File: config.mk
export PLATFORM = asap7
export DESIGN_NAME = uart_tx_frame
export DESIGN_NICKNAME = d
export VERILOG_FILES = /design/src/rtl/uart_tx_frame.sv
export SDC_FILE = /design/constraint.sdc
export NUM_CORES = 1
export LEC_CHECK = 0
export BUFFER_PORTS_ARGS = -buffer_cell BUFx2_ASAP7_75t_R
export CORE_UTILIZATION = 57
export CORNER = WC
export CTS_CLUSTER_SIZE = 30
export DETAILED_ROUTE_END_ITERATION = 8
export MAX_ROUTING_LAYER = M5
export PLACE_DENSITY = 0.83
export SLEW_MARGIN = 30
export SYNTH_ARGS = -nofsm -noshare
export SYNTH_HDL_FRONTEND = slang
export SYNTH_SLANG_ARGS = --single-unit
File: constraint.sdc
# times in ps, capacitances in fF
create_clock -name clk -period 390 [get_ports clk]
set_clock_uncertainty 15 [all_clocks]
set_input_delay 78 -clock clk [delete_from_list [all_inputs] [get_ports clk]]
set_output_delay 78 -clock clk [all_outputs]
set_load 2 [all_outputs]
File: src/rtl/uart_tx_frame.sv
// uart_tx_frame: UART transmit engine, one bit per clk cycle (clk = baud clock).
// Frame: start(0), DATA_WIDTH data bits LSB first, optional parity, stop(1).
// Parity encoding matches the RX checker: PAR_TYP 0 = even, 1 = odd.
// Build option: define UART_TX_TWO_STOP_EN to send two stop bits per frame.
// TX_OUT and Busy are driven directly from flops; DATA_WIDTH is meant for 5..8.
module uart_tx_frame #(
  parameter int DATA_WIDTH = 8
) (
  input  logic                  clk,
  input  logic                  reset,
  input  logic [DATA_WIDTH-1:0] P_DATA,
  input  logic                  Data_Valid,
  input  logic                  PAR_EN,
  input  logic                  PAR_TYP,
  output logic                  TX_OUT,
  output logic                  Busy
);

  localparam int CNT_W = (DATA_WIDTH > 1) ? $clog2(DATA_WIDTH) : 1;
  localparam logic [CNT_W-1:0] LAST_IDX = CNT_W'(DATA_WIDTH - 1);

  typedef enum logic [2:0] {
    ST_IDLE   = 3'd0,
    ST_START  = 3'd1,
    ST_DATA   = 3'd2,
    ST_PARITY = 3'd3,
`ifdef UART_TX_TWO_STOP_EN
    ST_STOP   = 3'd4,
    ST_STOP2  = 3'd5
`else
    ST_STOP   = 3'd4
`endif
  } state_t;

  // Parity bit for the frame: even makes the total count of ones even,
  // odd makes it odd, so the odd case is the even bit inverted.
  function automatic logic parity_bit(input logic [DATA_WIDTH-1:0] data,
                                      input logic                  odd);
    return (^data) ^ odd;
  endfunction

  state_t                state_q, state_d;
  logic [CNT_W-1:0]      cnt_q, cnt_d;
  logic [DATA_WIDTH-1:0] data_q, data_d;
  logic                  par_en_q, par_en_d;
  logic                  par_bit_q, par_bit_d;
  logic                  tx_q, tx_d;
  logic                  busy_q, busy_d;
  logic [CNT_W-1:0]      cnt_inc_s;

  // Next-state logic; tx_d/busy_d describe the line during the state being entered,
  // so the outputs register in step with the state.
  always_comb begin
    state_d   = state_q;
    cnt_d     = cnt_q;
    data_d    = data_q;
    par_en_d  = par_en_q;
    par_bit_d = par_bit_q;
    tx_d      = tx_q;
    busy_d    = busy_q;
    cnt_inc_s = cnt_q + CNT_W'(1);

    case (state_q)
      ST_IDLE: begin
        tx_d   = 1'b1;
        busy_d = 1'b0;
        if (Data_Valid) begin
          // Capture the whole request; the parity bit is fixed here so later
          // input changes cannot disturb the frame in flight.
          data_d    = P_DATA;
          par_en_d  = PAR_EN;
          par_bit_d = parity_bit(P_DATA, PAR_TYP);
          cnt_d     = '0;
          state_d   = ST_START;
          tx_d      = 1'b0;
          busy_d    = 1'b1;
        end else begin
          state_d = ST_IDLE;
        end
      end

      ST_START: begin
        state_d = ST_DATA;
        cnt_d   = '0;
        tx_d    = data_q[0];
        busy_d  = 1'b1;
      end

      ST_DATA: begin
        busy_d = 1'b1;
        if (cnt_q == LAST_IDX) begin
          cnt_d = '0;
          if (par_en_q) begin
            state_d = ST_PARITY;
            tx_d    = par_bit_q;
          end else begin
            state_d = ST_STOP;
            tx_d    = 1'b1;
          end
        end else begin
          cnt_d   = cnt_inc_s;
          state_d = ST_DATA;
          tx_d    = data_q[cnt_inc_s];
        end
      end

      ST_PARITY: begin
        state_d = ST_STOP;
        tx_d    = 1'b1;
        busy_d  = 1'b1;
      end

`ifdef UART_TX_TWO_STOP_EN
      ST_STOP: begin
        state_d = ST_STOP2;
        tx_d    = 1'b1;
        busy_d  = 1'b1;
      end

      ST_STOP2: begin
        // Always pass through IDLE so held requests get one mark cycle between frames.
        state_d = ST_IDLE;
        tx_d    = 1'b1;
        busy_d  = 1'b0;
      end
`else
      ST_STOP: begin
        // Always pass through IDLE so held requests get one mark cycle between frames.
        state_d = ST_IDLE;
        tx_d    = 1'b1;
        busy_d  = 1'b0;
      end
`endif

      default: begin
        state_d = ST_IDLE;
        cnt_d   = '0;
        tx_d    = 1'b1;
        busy_d  = 1'b0;
      end
    endcase
  end

  // State, latches and registered outputs; synchronous active-low reset abandons any frame.
  always_ff @(posedge clk) begin
    if (!reset) begin
      state_q   <= ST_IDLE;
      cnt_q     <= '0;
      data_q    <= '0;
      par_en_q  <= 1'b0;
      par_bit_q <= 1'b0;
      tx_q      <= 1'b1;
      busy_q    <= 1'b0;
    end else begin
      state_q   <= state_d;
      cnt_q     <= cnt_d;
      data_q    <= data_d;
      par_en_q  <= par_en_d;
      par_bit_q <= par_bit_d;
      tx_q      <= tx_d;
      busy_q    <= busy_d;
    end
  end

  assign TX_OUT = tx_q;
  assign Busy   = busy_q;

endmodule

**Yosys cells after proc, flatten, opt, wreduce, memory -nomap -nowiden**

Cells that the tools add are included.

- Flip-flop bits (word level): 18
- Bits in latches: 0
- Memory bits (writable): 0
- Bits in read-only memories: 0
- Bits of input ports: 13
- Word-level logic and storage cells: 38
- Memories: 0

- Add/sub/neg operators: 1
- $mul: 0
- Div/mod/pow operators: 0
- Magnitude comparators: 1
- Equal/unequal tests: 6
- Shifts and indexed selects: 0
- Mux-type cells: 15
- Bitwise operators: 2
- Reduce and logical (&&, ||, !) cells: 6

Operators by type and width:

| cell | count |
|---|---|
| $mux W3 | 4 |
| $pmux W3 S4 | 1 |
| $pmux W3 S3 | 1 |
| $reduce_xor A8 Y1 | 1 |
| $eq A3 B2 Y1 const B | 2 |
| $eq A3 B3 Y1 const B | 2 |
| $mux W1 | 6 |
| $lt A3 B4 Y1 const B | 1 |
| $reduce_and A2 Y1 | 2 |
| $add A3 B1 Y3 const B | 1 |
| $bmux W1 S3 | 1 |
| $eq A3 B1 Y1 const B | 1 |
| $logic_not A3 Y1 | 1 |
| $pmux W1 S3 | 1 |
| $reduce_or A3 Y1 | 1 |
| $ne A2 B2 Y1 const B | 1 |
| $pmux W1 S2 | 1 |
| $reduce_or A2 Y1 | 1 |
| $not A1 Y1 | 1 |
| $xor A1 B1 Y1 | 1 |

**Depth between registers and ports, before layout**

Gate-level depths: netlist of the first run.

- Depth after elaboration: 5
- Depth in mapped cells: 7
- Gate-level depth less buffers: 5

**Worst setup path after synthesis of the first run**

Ideal clock, no wire load.

- Kind: flip-flop to flip-flop
- Start: register state_q[1]
- End: register par_bit_q
- Arrival: 321.6 ps
- Data required time: 348.2 ps
- Setup slack: 26.6 ps
- Stages on the path, launching flop included: 7
- Period minus slack after synthesis: 363.4 ps
- Cells stage by stage: DFFHQNx1 INVx1 OR3x1 BUFx6f NAND2x1 OA211x2 BUFx6f

- Word-level cells in the longest chain between the ends: 2

RTL lines:

| element | line | RTL |
|---|---|---|
| start: declaration | 42 | `state_t state_q, state_d;` |
| start signal: assignment | 155 | `state_q <= state_d;` |
| $logic_not A3 Y1 | 63 | `case (state_q)` |
| $reduce_and A2 Y1 (no source line) | n/a |  |
| end signal: assignment | 159 | `par_bit_q <= par_bit_d;` |
| end: declaration | 46 | `logic par_bit_q, par_bit_d;` |

Every way passes these cells.
A chain may end at the register's enable or synchronous reset.

**Worst setup path after layout of the first run**

- Start: register cnt_q[0]
- End: register tx_q, in the netlist TX_OUT

- Word-level cells in the longest chain between the ends: 5
- Elaborated cells on any way between the ends: 6

RTL lines:

| element | line | RTL |
|---|---|---|
| start: declaration | 43 | `logic [CNT_W-1:0] cnt_q, cnt_d;` |
| start signal: assignment | 156 | `cnt_q <= cnt_d;` |
| $add A3 B1 Y3 | 61 | `cnt_inc_s = cnt_q + CNT_W'(1);` |
| $bmux W1 S3 | 103 | `tx_d = data_q[cnt_inc_s];` |
| $mux W1 (not written as such) | 103 |  |
| $mux W1 * | 91 | `if (cnt_q == LAST_IDX) begin` |
| $pmux W1 S3 * | 63 |  |
| end signal: assignment | 160 | `tx_q <= tx_d;` |
| end: declaration | 47 | `logic tx_q, tx_d;` |

Every way passes the cells marked *; elsewhere a longest branch is shown, timed or not. The select of a mux whose other input is x is not followed.

==> results of run 1 <==
==> layout make-up <==
| class | count | area, um2 | area share |
|---|---|---|---|
| Inverter | 12 | 0.5395 | 0.03354 |
| Tap cell | 36 | 1.050 | 0.06528 |
| Sequential cell | 18 | 5.249 | 0.3264 |
| Clock buffer | 4 | 0.3353 | 0.02085 |
| Timing Repair Buffer | 18 | 1.327 | 0.08250 |
| Multi-Input combinational cell | 69 | 7.582 | 0.4714 |
==> how the worst min path moves through the flow <==
stage	start	slack [ps]	to
global route	PAR_EN	34	par_en_q
finish	PAR_EN	38	par_en_q
global placement	state_q[1]	93	state_q[2]
CTS	PAR_EN	37	par_en_q
detailed placement	state_q[1]	94	state_q[2]
floorplan	par_en_q	89	state_q[0]
==> sequential cells by signal, summed over array words and instances (netlist names) <==
name and cells:
par_bit_q 1, cnt_q 3, Busy 1, TX_OUT 1, data_q 8, state_q 3
par_en_q 1
==> logic make-up after synthesis <==
kind of cell    after synthesis  share of synthesized area
compound gates               29                     0.2270
xor+xnor                      8                    0.08904
buf+inv                      28                     0.1389
flops                        18                     0.3523
simple gates                 32                     0.1928
==> power by group through the flow <==
stage / Sequential (mW) / Clock (mW) / Combinational (mW)
2_1_floorplan: 0.0523 / 0 / 0.0251
3_3_place_gp: 0.0522 / 0 / 0.0248
3_5_place_dp: 0.0522 / 0 / 0.0253
4_1_cts: 0.0505 / 0.0230 / 0.0253
5_1_grt: 0.0507 / 0.0243 / 0.0266
6_report: 0.0505 / 0.0229 / 0.0253
==> critical path, delay by kind of cell (launching register included) <==
family / cells / cell delay [ps]
buffers and inverters: 1 / 32
DFF: 1 / 115
AOI/OAI and AO/OA: 2 / 96
and+or+nand+nor: 2 / 89
==> metal layers <==
metal / vias to the layer above / routed length [um] / global-route usage
M4: 12 / 12 / 0.02421
M3: 29 / 102 / 0.1075
M5: 0 / 6 / 0.01792
M7: - / 0 / -
M2: 486 / 82 / 0.1241
M1: 382 / - / -
M6: 0 / 0 / -
==> cells in the final DEF, fill, tap and decap left out <==
cell type  instances
INVx1             11
BUFx4f             1
OA21x2             3
AND4x1             1
AO22x1             1
AO221x1            1
OR3x1              4
OR2x2              1
OAI21x1            3
AO21x1             2
NAND2x2            1
BUFx3              1
XNOR2x2            3
XOR2x2             2
AOI21x1            3
AOI22x1            2
AND3x1             5
INVx2              1
XNOR2x1            3
DFFHQNx1          18
OA211x2           14
AND2x2             5
NOR2x1             4
BUFx2             20
NAND2x1           11
==> metrics by stage <==
stage / cells / area (um2) / hold slack [ps]
CTS: 157 / 16.08 / 37.43
global placement: 153 / 15.75 / 92.91
finish: 157 / 16.08 / 37.91
floorplan: 115 / 14.90 / 89.02
global route: 157 / 16.08 / 33.89
detailed placement: 153 / 15.75 / 94.03
==> metrics.md, run 1 <==
| Metric | Value |
|---|---|
| Max_slew headroom | `0.6973` |
| Pleak | `174.5 nW` |
| CP max stage cell | `DFFHQNx1` |
| Die H | `7.112 um` |
| Setup violations, final | `0` |
| Fillers | `156` |
| Status | `finished clean` |
| Combinational fraction of design power | `0.256` |
| Worst EP required | `444 ps` |
| DRT Pass-1 Iters | `4` |
| Final setup TNS | `0 ps` |
| R2R cell count | `5` |
| Core area | `24.67 um2` |
| Synthesized net count | `128` |
| Critical Path Max Stage Delay | `115 ps` |
| Critical Path End | `TX_OUT` |
| Cell taking the most area after synthesis | `DFFHQNx1` |
| Worst R2R End | `TX_OUT` |
| Pins Over Slew Limit | `0` |
| Cell Chain, Critical Path | `INVx2, AND2x2, AO221x1, OA211x2, OR3x1` |
| Routed Antenna Nets | `0` |
| Place WS | `43.67 ps` |
| Htree depth | `1` |
| Worst R2R Setup Slack | `46 ps` |
| Initial Utilization | `0.6040` |
| Max cap viols | `0` |
| Root Buffer | `BUFx2` |
| Worst skew pair latency | `67 ps` |
| Critical Path End Type | `flip-flop` |
| Hold Crit Class | `in -> reg` |
| Period minus WS final | `343.5 ps` |
| Cell variety after synth | `25` |
| Max VDD drop | `0.003724 V` |
| First-pass GRT wire length | `364 um` |
| Routed WL | `203 um` |
| Worst Hold Path Cells | `2` |
| Synth top area cells | `DFFHQNx1 (35%), OA211x2 (11%), NAND2x1 (6.5%), BUFx3 (5.9%), XNOR2x1 (3.5%)` |
| Post-synth top cells | `DFFHQNx1 (18), OA211x2 (14), INVx1 (11), NAND2x1 (11), BUFx3 (10)` |
| Yosys top cell area share | `0.3523` |
| CTS tree | `built` |
| Vias in the first global route | `882` |
| Post-synthesis sequential area ratio | `0.3523` |
| Total Routing Usage GR | `0.07297` |
| Period utilisation layout | `0.8808` |
| Synth async-reset ratio | `0` |
| Die area | `50.58 um2` |
| Arrival time at the worst endpoint | `398 ps` |
| Layout area overhead | `7.924%` |
| CP startpoint kind | `flip-flop` |
| Placer Congestion | `0.5345` |
| Yosys warning count | `1` |
| Setup CP Type | `reg -> reg` |
| DRT iter0 DRCs | `39` |
| Clock net sink count | `18` |
| Cts repair resizes | `0` |
| Via count | `909` |
| Final core occ | `0.6519` |
| Yosys reg bits | `18` |
| Remaining DRCs | `0` |
| Syn_area_per_cell | `0.1296 um2` |
| PD cells | `6133 mW/mm2` |
| Final #Nets | `135` |
| Row count | `18` |
| Clock power frac | `0.232` |
| Total gr overflow | `0` |
| Fmax | `2911 MHz` |
| Launch point of the worst reg-to-reg path | `cnt_q[0]` |
| Maximum clock path buffer count | `2` |
| Post CTS Setup Buffer Count | `0` |
| Overall power | `98.62 uW` |
| Chip Width | `7.112 um` |
| Num CTS Buffers | `3` |
| Most used standard cell by instance count after synthesis | `DFFHQNx1` |
| Hold buffers post-CTS | `0` |
| CP Max Fanout | `5` |
| Slew @ Worst Pin | `96.87 ps` |
| Post-Syn Area | `14.90 um2` |
| Unrepaired setup endpoints after global routing | `false` |
| Final hold viol count | `0` |
| Boundary Pins | `15` |
| # port buffers | `14` |
| Switching pwr | `27.18 uW` |
| Crit path launch | `cnt_q[0]` |
| Drt via density | `5.790` |
| Final Worst Setup Slack | `46.49 ps` |
| Share of cells above drive strength 1 | `0.4298` |
| Internal power | `71.27 uW` |
| HPWL Detailed | `157.6 um` |
| WL per Instance | `1.293 um` |
| Syn Inst Count | `115` |
| # diodes | `0` |
| Largest net degree at the start of global routing | `22` |
| Sw frac | `0.2756` |
| Post-synth top flop | `DFFHQNx1` |
| Worst-path clk slew | `49 ps` |
| Seq pwr share | `0.512` |
Power figures use the tool's default switching activity.
==> run 2: changes to the inputs <==
--- a/config.mk
+++ b/config.mk
@@ -5,13 +5,13 @@
 export SDC_FILE = /design/constraint.sdc
 export NUM_CORES = 1
 export LEC_CHECK = 0
-export BUFFER_PORTS_ARGS = -buffer_cell BUFx2_ASAP7_75t_R
-export CORE_UTILIZATION = 57
+export CORE_UTILIZATION = 61
 export CORNER = WC
 export CTS_CLUSTER_SIZE = 30
 export DETAILED_ROUTE_END_ITERATION = 8
+export DONT_BUFFER_PORTS = 1
 export MAX_ROUTING_LAYER = M5
-export PLACE_DENSITY = 0.83
+export PLACE_DENSITY = 0.82
 export SLEW_MARGIN = 30
 export SYNTH_ARGS = -nofsm -noshare
 export SYNTH_HDL_FRONTEND = slang
==> run 2 against run 1 <==
Global-route usage is 0.070 points lower. Design area is 6.3% lower. Clock power is 3% higher. Sequential power hardly changed. Count of clock-buffer cells in the layout stayed put. Critical endpoint is now data_q[2]. Critical path type unchanged. Hold slack worse by 26 ps. Via count is 5.1% lower. Non-clock buffer count is 14 lower. Worst setup slack worse by 31 ps. Sequential share of layout area is 2.2 points higher. Register-to-register slack worse by 31 ps. Core utilization is 2.1 points lower.
==> metrics.md, run 2 (synthesis gave the netlist of run 1 again) <==
| Metric | Value |
|---|---|
| Largest net degree at the start of global routing | `22 (unchanged)` |
| Final hold viol count | `0 (unchanged)` |
| M3 wire len | `89 um (was 102 um)` |
| CTS tree | `built (unchanged)` |
| Root Buffer | `BUFx2 (unchanged)` |
| Total Routing Usage GR | `0.07227 (was 0.07297)` |
| Critical Path End | `data_q[2] (was TX_OUT)` |
| Unrepaired setup endpoints after global routing | `false (unchanged)` |
| Max VDD drop | `0.002632 V (was 0.003724 V)` |
| Worst R2R Setup Slack | `15 ps (was 46 ps)` |
| Period utilisation layout | `0.9609 (was 0.8808)` |
| Routed WL | `198 um (was 203 um)` |
| Commonest non-fill, non-tap cell in the layout | `DFFHQNx1 (was BUFx2)` |
| Period minus WS final | `374.7 ps (was 343.5 ps)` |
| Critical Path End Type | `flip-flop (unchanged)` |
| Setup violations, final | `0 (unchanged)` |
| Clock net sink count | `18 (unchanged)` |
| Initial Utilization | `0.6239 (was 0.6040)` |
| WL per Instance | `1.385 um (was 1.293 um)` |
| Final setup TNS | `0 ps (unchanged)` |
| Pins Over Slew Limit | `0 (unchanged)` |
| Worst-path clk slew | `51 ps (was 49 ps)` |
| CP startpoint kind | `flip-flop (unchanged)` |
| Via count | `863 (was 909)` |
| Drt via density | `6.035 (was 5.790)` |
| Top flop regs | `data_q x8, cnt_q x3, state_q x3 (unchanged)` |
| Die area | `48.19 um2 (was 50.58 um2)` |
| DRT iter0 DRCs | `45 (was 39)` |
| Chip Width | `6.942 um (was 7.112 um)` |
| Final #Nets | `121 (was 135)` |
| # diodes | `0 (unchanged)` |
| Boundary Pins | `15 (unchanged)` |
| Cts repair resizes | `0 (unchanged)` |
| First-pass GRT wire length | `349 um (was 364 um)` |
| M4 wire length | `20 um (was 12 um)` |
| Die H | `6.942 um (was 7.112 um)` |
| Vias in the first global route | `822 (was 882)` |
| Fillers | `123 (was 156)` |
| M2 Routed Length | `78 um (was 82 um)` |
| # port buffers | `0 (was 14)` |
| Multi-input logic area | `7.582 um2 (unchanged)` |
| Hold Crit Class | `in -> reg (unchanged)` |
| Max_slew headroom | `0.7106 (was 0.6973)` |
| Status | `finished clean (unchanged)` |
| Total gr overflow | `0 (unchanged)` |
| Most frequent cells in the layout | `DFFHQNx1 (18), OA211x2 (14), INVx1 (11), NAND2x1 (11), BUFx2 (6) (was BUFx2 (20), DFFHQNx1 (18), OA211x2 (14))` |
| Num CTS Buffers | `3 (unchanged)` |
| Max cap viols | `0 (unchanged)` |
| Placer Congestion | `0.5314 (was 0.5345)` |
| Overall power | `96.26 uW (was 98.62 uW)` |
| Maximum clock path buffer count | `2 (unchanged)` |
| Core area | `23.88 um2 (was 24.67 um2)` |
| Launch point of the worst reg-to-reg path | `state_q[1] (was cnt_q[0])` |
| Routed Antenna Nets | `0 (unchanged)` |
| Htree depth | `1 (unchanged)` |
| Row count | `18 (unchanged)` |
| Arrival time at the worst endpoint | `408 ps (was 398 ps)` |
| Sequential cell area | `5.249 um2 (unchanged)` |
| Pleak | `160.7 nW (was 174.5 nW)` |
| Worst R2R End | `data_q[2] (was TX_OUT)` |
| R2R cell count | `5 (unchanged)` |
| Max FFs per register | `8 (unchanged)` |
| Remaining DRCs | `0 (unchanged)` |
| Worst skew pair latency | `67 ps (about the same)` |
| Reg with most FFs | `data_q (unchanged)` |
| Slew @ Worst Pin | `92.62 ps (was 96.87 ps)` |
| Worst EP required | `423 ps (was 444 ps)` |
| PD cells | `6391 mW/mm2 (was 6133 mW/mm2)` |
| Crit path launch | `state_q[1] (was cnt_q[0])` |
| CP Max Fanout | `21 (was 5)` |
| Share of cells above drive strength 1 | `0.3551 (was 0.4298)` |
| DR top layer | `M5 (unchanged)` |
| Final core occ | `0.6306 (was 0.6519)` |
| Setup CP Type | `reg -> reg (unchanged)` |
| DRT Pass-1 Iters | `4 (unchanged)` |
| Layout area overhead | `1.074% (was 7.924%)` |
| HPWL Detailed | `149 um (was 157.6 um)` |
| Fmax | `2668 MHz (was 2911 MHz)` |
-- run 2: changes by cell type in the layout (fill, tap and decap cells not counted) --
cell	change
BUFx2	-14
-- run 2: layout make-up --
type,count,share of cell area
inverter,12,0.03582
clock buffer,4,0.02227
sequential,18,0.3485
multi-input combinational,69,0.5034
tap,36,0.06970
timing repair buffer,4,0.02033
-- run 2: worst max-delay path, cell delays in order (launching register included) --
cell and delay [ps]:
DFFHQNx1 120, INVx1 42, OR3x1 50, BUFx3 57
NAND2x1 27, OA211x2 42
-- run 2: through the flow --
step | hold slack, ps | area, um2 | setup slack, ps | std cells
floorplan | 89.02 | 14.90 | 26.57 | 115
global placement | 68.01 | 14.65 | 31.45 | 138
detailed placement | 68.44 | 14.65 | 22.59 | 138
CTS | 12.33 | 15.06 | 15.48 | 143
global route | 8.377 | 15.06 | 0.6656 | 143
finish | 11.88 | 15.06 | 15.26 | 143
-- run 2: power breakdown --
part	internal [mW]	switching, mW	leakage, nW	total (mW)
combinational	0.0123	0.00972	106	0.0221
clock	0.00982	0.0137	4.71	0.0236
sequential	0.0476	0.00298	50.0	0.0506
-- run 2: how the worst min path moves through the flow --
stage,depth (start not counted),slack (ps),startpoint,to
after floorplan,2,89,par_en_q,state_q[0]
after global placement,1,68,reset,state_q[1]
after detailed placement,1,68,reset,state_q[1]
after CTS,1,12,P_DATA[4],data_q[4]
after global routing,1,8,PAR_EN,par_en_q
final,1,12,P_DATA[4],data_q[4]
-- run 2: what timing repair did --
| item | 4_1_cts | 5_1_grt |
|---|---|---|
| hold endpoints to repair | 5 | 0 |
| setup buffers | 0 | 0 |
| endpoints found under the setup margin | 0 | 0 |
| hold buffers | 1 | 0 |
-- run 2: layer usage --
layer | GRT usage | vias to the layer above
M6 | - | 0
M7 | - | -
M4 | 0.02551 | 9
M1 | - | 353
M2 | 0.1187 | 453
M5 | 0.02348 | 0
M3 | 0.1054 | 48
